## src/rtl/key_switch_io_pkg.sv

```systemverilog
// ---------------------------------------------------------------------------
// key_switch_io_pkg
//   Shared constants and helpers for the key/switch I/O responder.
//   - Register offsets (byte offsets from BASE, 16-bit word aligned)
//   - Read value returned when no register is selected
//   - Reset values of the KEY and SW paths
//   - Offset decoder used by the top-level address decoder
// ---------------------------------------------------------------------------
package key_switch_io_pkg;

    localparam logic [2:0]  KDATA_OFS = 3'd0;
    localparam logic [2:0]  SDATA_OFS = 3'd2;
    localparam logic [2:0]  KFLAG_OFS = 3'd4;
    localparam logic [2:0]  SFLAG_OFS = 3'd6;

    localparam logic [15:0] DOUT_MISS = 16'hDEAD;

    // Pushbuttons are active-low, so the idle (released) state is all ones.
    localparam logic [3:0]  KEY_RST   = 4'hF;
    localparam logic [9:0]  SW_RST    = 10'h0;

    typedef enum logic [2:0] {
        REG_NONE,
        REG_KDATA,
        REG_SDATA,
        REG_KFLAG,
        REG_SFLAG
    } reg_e;

    // Maps the low three address bits onto a register; odd offsets hit nothing.
    function automatic reg_e decode_ofs(input logic [2:0] ofs);
        reg_e r;
        case (ofs)
            KDATA_OFS: r = REG_KDATA;
            SDATA_OFS: r = REG_SDATA;
            KFLAG_OFS: r = REG_KFLAG;
            SFLAG_OFS: r = REG_SFLAG;
            default:   r = REG_NONE;
        endcase
        return r;
    endfunction

endpackage

```

## src/rtl/key_switch_io_debouncer.sv

```systemverilog
// ---------------------------------------------------------------------------
// debouncer
//   Two-flop synchroniser followed by a per-bit consecutive-cycle debounce
//   counter. A debounced bit only follows its synchronised input after the
//   input has differed from it for DEBOUNCE_CYCLES consecutive cycles.
//
// Ports
//   i_clk   system clock
//   i_rst   synchronous, active-high reset
//   i_raw   asynchronous raw inputs
//   o_deb   debounced value (registered)
//   o_chg   per-bit strobe: the matching o_deb bit flips at the next edge
// ---------------------------------------------------------------------------
module debouncer #(
    parameter int                 WIDTH           = 4,
    parameter logic [WIDTH-1:0]   RST_VAL         = '0,
    parameter int                 DEBOUNCE_CYCLES = 50000,
    parameter int                 CNTBITS         = 16
) (
    input  logic             i_clk,
    input  logic             i_rst,
    input  logic [WIDTH-1:0] i_raw,
    output logic [WIDTH-1:0] o_deb,
    output logic [WIDTH-1:0] o_chg
);

    localparam logic [CNTBITS-1:0] LAST_CNT = CNTBITS'(DEBOUNCE_CYCLES - 1);

    logic [WIDTH-1:0]   r_sync1;
    logic [WIDTH-1:0]   r_sync2;
    logic [WIDTH-1:0]   r_deb;
    logic [CNTBITS-1:0] r_cnt [WIDTH];
    logic [WIDTH-1:0]   w_chg;

    // A bit flips when it still differs on the cycle its counter reaches the
    // terminal count, i.e. the difference has lasted DEBOUNCE_CYCLES cycles.
    always_comb begin
        w_chg = '0;
        for (int i = 0; i < WIDTH; i++) begin
            w_chg[i] = (r_sync2[i] != r_deb[i]) && (r_cnt[i] == LAST_CNT);
        end
    end

    always_ff @(posedge i_clk) begin
        if (i_rst) begin
            r_sync1 <= RST_VAL;
            r_sync2 <= RST_VAL;
            r_deb   <= RST_VAL;
            for (int i = 0; i < WIDTH; i++) begin
                r_cnt[i] <= '0;
            end
        end else begin
            r_sync1 <= i_raw;
            r_sync2 <= r_sync1;
            for (int i = 0; i < WIDTH; i++) begin
                if (r_sync2[i] == r_deb[i]) begin
                    // Any agreeing cycle breaks the run of differing cycles.
                    r_cnt[i] <= '0;
                end else if (w_chg[i]) begin
                    r_deb[i] <= r_sync2[i];
                    r_cnt[i] <= '0;
                end else begin
                    r_cnt[i] <= r_cnt[i] + CNTBITS'(1);
                end
            end
        end
    end

    assign o_deb = r_deb;
    assign o_chg = w_chg;

endmodule

```

## src/rtl/key_switch_io.sv

```systemverilog
// ---------------------------------------------------------------------------
// key_switch_io
//   Memory-mapped responder for the pushbuttons and slide switches on the
//   processor's data-memory bus. Debounces KEY[3:0] and SW[9:0], records
//   sticky key-press / overrun / switch-change flags, and presents register
//   contents combinationally on DOUT whenever SEL is high.
//
//   Register map (byte offset from BASE):
//     +0 KDATA  {12'b0, debounced KEY}            read only
//     +2 SDATA  {6'b0, debounced SW}              read only
//     +4 KFLAG  [7:4] overrun, [3:0] press        write-1-to-clear
//     +6 SFLAG  [9:0] change                      write-1-to-clear
//
// Ports
//   CLK    system clock
//   RESET  synchronous, active-high reset
//   ADDR   byte address from the processor
//   DIN    write data
//   WE     write strobe (only acts when SEL is high)
//   SEL    high when ADDR hits one of the four registers
//   DOUT   read data for ADDR, DOUT_MISS when SEL is low
//   KEY    raw pushbuttons, active-low
//   SW     raw slide switches
// ---------------------------------------------------------------------------
module key_switch_io
    import key_switch_io_pkg::*;
#(
    parameter int               DBITS           = 16,
    parameter logic [DBITS-1:0] BASE            = 16'hFFF0,
    parameter int               DEBOUNCE_CYCLES = 50000,
    parameter int               CNTBITS         = 16
) (
    input  logic             CLK,
    input  logic             RESET,
    input  logic [DBITS-1:0] ADDR,
    input  logic [DBITS-1:0] DIN,
    input  logic             WE,
    output logic             SEL,
    output logic [DBITS-1:0] DOUT,
    input  logic [3:0]       KEY,
    input  logic [9:0]       SW
);

    logic [3:0] w_key_deb;
    logic [3:0] w_key_chg;
    logic [9:0] w_sw_deb;
    logic [9:0] w_sw_chg;

    logic       w_base_hit;
    reg_e       w_reg;
    logic       w_wr_kflag;
    logic       w_wr_sflag;
    logic [3:0] w_key_press;
    logic [3:0] w_clr_press;
    logic [3:0] w_clr_ovr;
    logic [9:0] w_clr_sw;
    logic       w_unused_din;

    logic [3:0] r_kflag;
    logic [3:0] r_kovr;
    logic [9:0] r_sflag;

    debouncer #(
        .WIDTH           (4),
        .RST_VAL         (KEY_RST),
        .DEBOUNCE_CYCLES (DEBOUNCE_CYCLES),
        .CNTBITS         (CNTBITS)
    ) u_key_deb (
        .i_clk (CLK),
        .i_rst (RESET),
        .i_raw (KEY),
        .o_deb (w_key_deb),
        .o_chg (w_key_chg)
    );

    debouncer #(
        .WIDTH           (10),
        .RST_VAL         (SW_RST),
        .DEBOUNCE_CYCLES (DEBOUNCE_CYCLES),
        .CNTBITS         (CNTBITS)
    ) u_sw_deb (
        .i_clk (CLK),
        .i_rst (RESET),
        .i_raw (SW),
        .o_deb (w_sw_deb),
        .o_chg (w_sw_chg)
    );

    // Address decode: upper bits select the 8-byte window, the low three
    // bits pick a halfword register; odd byte addresses select nothing.
    assign w_base_hit = (ADDR[DBITS-1:3] == BASE[DBITS-1:3]);
    assign w_reg      = w_base_hit ? decode_ofs(ADDR[2:0]) : REG_NONE;
    assign SEL        = (w_reg != REG_NONE);

    assign w_wr_kflag = WE && (w_reg == REG_KFLAG);
    assign w_wr_sflag = WE && (w_reg == REG_SFLAG);

    assign w_clr_press = w_wr_kflag ? DIN[3:0] : 4'h0;
    assign w_clr_ovr   = w_wr_kflag ? DIN[7:4] : 4'h0;
    assign w_clr_sw    = w_wr_sflag ? DIN[9:0] : 10'h0;

    // A press is a debounced 1->0 transition: the bit is 1 now and flips.
    assign w_key_press = w_key_chg & w_key_deb;

    // Upper write-data bits carry no register content.
    assign w_unused_din = &{1'b0, DIN[DBITS-1:10]};

    // Flag registers. A new event ORs in after the clear mask, so a set on
    // the same edge as its W1C keeps the flag. Overrun needs the press flag
    // to survive the edge, so a simultaneous clear suppresses it.
    always_ff @(posedge CLK) begin
        if (RESET) begin
            r_kflag <= 4'h0;
            r_kovr  <= 4'h0;
            r_sflag <= 10'h0;
        end else begin
            r_kflag <= w_key_press | (r_kflag & ~w_clr_press);
            r_kovr  <= (w_key_press & r_kflag & ~w_clr_press) |
                       (r_kovr & ~w_clr_ovr);
            r_sflag <= w_sw_chg | (r_sflag & ~w_clr_sw);
        end
    end

    // Zero-latency read path.
    always_comb begin
        DOUT = DBITS'(DOUT_MISS);
        case (w_reg)
            REG_KDATA: DOUT = DBITS'(w_key_deb);
            REG_SDATA: DOUT = DBITS'(w_sw_deb);
            REG_KFLAG: DOUT = DBITS'({r_kovr, r_kflag});
            REG_SFLAG: DOUT = DBITS'(r_sflag);
            default:   DOUT = DBITS'(DOUT_MISS);
        endcase
    end

endmodule

```

## config.mk

```make
export PLATFORM = ihp-sg13g2
export DESIGN_NAME = key_switch_io
export DESIGN_NICKNAME = d
export VERILOG_FILES = /design/src/rtl/key_switch_io_pkg.sv /design/src/rtl/key_switch_io_debouncer.sv /design/src/rtl/key_switch_io.sv
export SDC_FILE = /design/constraint.sdc
export NUM_CORES = 1
export LEC_CHECK = 0
export BUFFER_PORTS_ARGS = -buffer_cell sg13g2_buf_2
export CAP_MARGIN = 20
export CORE_AREA = 18 18 269 272
export CTS_BUF_LIST = sg13g2_buf_2 sg13g2_buf_4 sg13g2_buf_8
export CTS_CLUSTER_SIZE = 6
export DETAILED_ROUTE_END_ITERATION = 8
export DIE_AREA = 0 0 287 290
export PLACE_DENSITY = 0.64
export REMOVE_ABC_BUFFERS = 1
export SETUP_SLACK_MARGIN = 0.2
export SYNTH_ARGS = -nofsm -noshare
export SYNTH_HDL_FRONTEND = slang
export SYNTH_SLANG_ARGS = --single-unit
export TNS_END_PERCENT = 30
```

## constraint.sdc

```tcl
create_clock -name CLK -period 3.1 [get_ports CLK]
set_input_delay 0.155 -clock CLK [delete_from_list [all_inputs] [get_ports CLK]]
set_output_delay 0.155 -clock CLK [all_outputs]
set_load 0.03 [all_outputs]
```

==> impl_metrics.ini <==
[pwr]
p_sw_mw = 1.042
ir_drop_mv = 3.728
cellPowerDensity_mw_per_mm2 = 260.2
p_comb_share_pct = 1.8
p_leak_nw = 2227
switching_share_pct = 14.02
clkPwrFrac_pct = 31.2
p_int_mw = 6.385
p_seq_share_pct = 67.0

[timing]
slew_headroom_pct = 81.55
report.final.slew_viol_count = 0
min_period_ns = 1.690
setup_viol_count_final = 0
worst_pin_slew_ns = 0.4627
post-route-period-util_pct = 54.52
drv_fanout = 0
clock_skew_ns = 0.01189
fmax_mhz = 591.6
rsz0062_at_grt = false
report.final.hold_viol_count = 0
tns_ns = 0

[logic_synthesis]
syn_avg_cell_area_um2 = 18.19
ys_seq_area_share_pct = 55.93
syn_area_mm2 = 0.02488
synth_top_area_share_pct = 55.93
ys_ff_latch = 284
yosys-top-cells-area = dfrbpq_1 (56%), xor2_1 (7.8%), nor2_1 (7.2%)
synth_cell_types = 34
synth_top_cell_by_area = dfrbpq_1
ys_warn_count = 2
syn_inst = 1368

[setup_path]
crit_path_top_delay_cell = nor4_1
cp-endpoint = DOUT[3]
end_kind = output pin
cp-startpoint = ADDR[6]
ff2ff_setup_slack_ns = 1.45
crit_chain = buf_2 > nand4_1 > nor4_1 > nand4_1 > buf_1 > buf_1 > or2_1 > buf_2
reg2reg_to = u_sw_deb.r_cnt[0][131]$_SDFF_PN0_
critical_path_class = primary input to output pin
reg2regPathDepth = 7
max_stage_delay_ns = 0.41
crit_required_ns = 2.94
critPathLaunchType = primary input
cp_data_arrival_time_ns = 1.54
path_max_fanout = 8
r2r-start = u_sw_deb.r_cnt[0][128]$_SDFF_PN0_

[global_routing]
grt_start_max_net_pins = 9
grt_usage_pct = 5.528
grt_pass1_wl_mm = 57.32
grt_antenna_before_repair = 0
grt_overflow_total = 0
first_global_vias = 9675

[placement]
dp_hpwl_mm = 26.00
port_buffers = 58
globalplace.congestion = 0.4545

[drt]
dr_total_vias = 9134
wirelength_mm = 34.61
drc_errors = 0
drt-pass1-iter-count = 4
routedWlPerCell_um = 19.93
route.antenna.remaining_nets = 0
dr.first_iter.drc_count = 352
vias_per_cell = 5.258

[clocking]
cts_setup_buffers = 0
cts-htree-levels = 3
clk_latency_ns = 0.29
clkSinkCount = 284
cts_root_buf = buf_8
cts_tree = built
ctsResizeCount = 0
cts_hold_buf = 5
ctsLongestPathBuffers = 3
numCtsBuffers = 57
clk_pin_slew_ns = 0.03

[cells_and_area]
syn_to_final_growth_pct = 14.77
drive_gt1_share_pct = 7.484
nets = 1786
insertedDiodeCount = 0
postLayoutCoreUtil_pct = 45.68
final_cell_mix = dfrbpq_1 (284), tiehi (284), nor2_1 (248)

[floorplan]
n_tap_cell = 0
fp.dieH_um = 290
coreArea_mm2 = 0.06251
die_area_mm2 = 0.08323
ios = 66
initial_core_util_pct = 39.80
die_width_um = 287
num_rows = 66

[status]
status = finished clean

[run]
maxCapViolCount = 0

[min_path]
hold_class = primary input to flop
[synthesized netlist by cell type (all sizes together)]
cell type  instances
and2              18
nand2b            21
and3               3
mux4               4
nor4              27
tielo              1
nor3              32
inv               30
a21oi             11
nor2             251
nand3             56
tiehi              1
o21ai             27
nand2            115
and4              26
a22oi              4
buf               77
xnor2             91
mux2              17
or3                3
xor2             133
nor2b             48
or2               26
nand4             62
dfrbpq           284
[power by group through the flow]
| stage | Sequential (mW) | Clock, mW | Combinational [mW] |
|---|---|---|---|
| CTS | 4.97 | 2.37 | 0.128 |
| floorplan | 5.02 | 0 | 0.0709 |
| global route | 4.97 | 2.52 | 0.154 |
| detailed placement | 5.02 | 0 | 0.124 |
| global placement | 5.02 | 0 | 0.124 |
| finish | 4.98 | 2.32 | 0.135 |
[state kept, by name (all words and copies together) (netlist names)]
| signal | count |
|---|---|
| u_sw_deb.r_sync2 | 10 |
| u_sw_deb.r_cnt | 160 |
| u_key_deb.r_cnt | 64 |
| u_key_deb.r_sync1 | 4 |
| r_kflag | 4 |
| u_sw_deb.r_sync1 | 10 |
| r_kovr | 4 |
| u_key_deb.o_deb | 4 |
| u_key_deb.r_sync2 | 4 |
| r_sflag | 10 |
| u_sw_deb.o_deb | 10 |
[layer usage]
layer	global-route usage [%]	vias to the layer above	wire, um
Metal1	-	5182	-
Metal5	0	-	7
Metal2	13.82	3909	19930
Metal3	8.745	41	14550
Metal4	0	2	130
[through the flow]
step	area [um^2]	worst slack [ns]	instances	power (mW)	hold slack (ns)
floorplan	26240	0.05807	1574	5.088	0.2077
global placement	27030	1.384	1669	5.143	0.2495
detailed placement	27030	1.363	1669	5.144	0.2515
CTS	28490	1.371	1733	7.473	0.002190
global route	28550	1.249	1737	7.643	0.01272
finish	28550	1.410	1737	7.430	0.04201
[layout make-up]
class | instances | area [um^2]
clock buffers | 58 | 1368
clock inverters | 1 | 5.443
fillers | 3709 | 33960
inverters | 30 | 163.3
multi-input cells | 975 | 10090
flip-flops and latches | 284 | 13910
tie cells | 285 | 2068
repair buffers | 104 | 941.7
[logic make-up (layout without fill, tap and decap cells)]
kind of cell	count (synthesis)	count (layout)	share of synthesized area [%]
buf+inv	107	193	3.450
flops	284	284	55.93
xor+xnor	224	224	13.07
other cells	2	285	0.05835
compound gates	42	42	1.560
simple gates	688	688	24.08
mux	21	21	1.853
[worst max-delay path: cells and delay by family]
family	cells	cell delay (ns)
and+or+nand+nor	4	0.83
buffers and inverters	4	0.55
[worst min path at each step]
stage                     depth (start not counted)                        endpoint                           start  slack, ns
after CTS                                         2  u_sw_deb.r_sync1[8]$_SDFF_PP0_                           SW[8]      0.002
final                                             2  u_sw_deb.r_sync1[9]$_SDFF_PP0_                           SW[9]       0.04
after global placement                            1  u_sw_deb.r_sync2[9]$_SDFF_PP0_  u_sw_deb.r_sync1[9]$_SDFF_PP0_       0.25
after detailed placement                          1  u_sw_deb.r_sync2[4]$_SDFF_PP0_  u_sw_deb.r_sync1[4]$_SDFF_PP0_       0.25
after floorplan                                   1           r_sflag[1]$_SDFF_PP0_                           RESET       0.21
after global routing                              2  u_sw_deb.r_sync1[7]$_SDFF_PP0_                           SW[7]       0.01
Note: power is estimated with default switching activity, not from simulation.
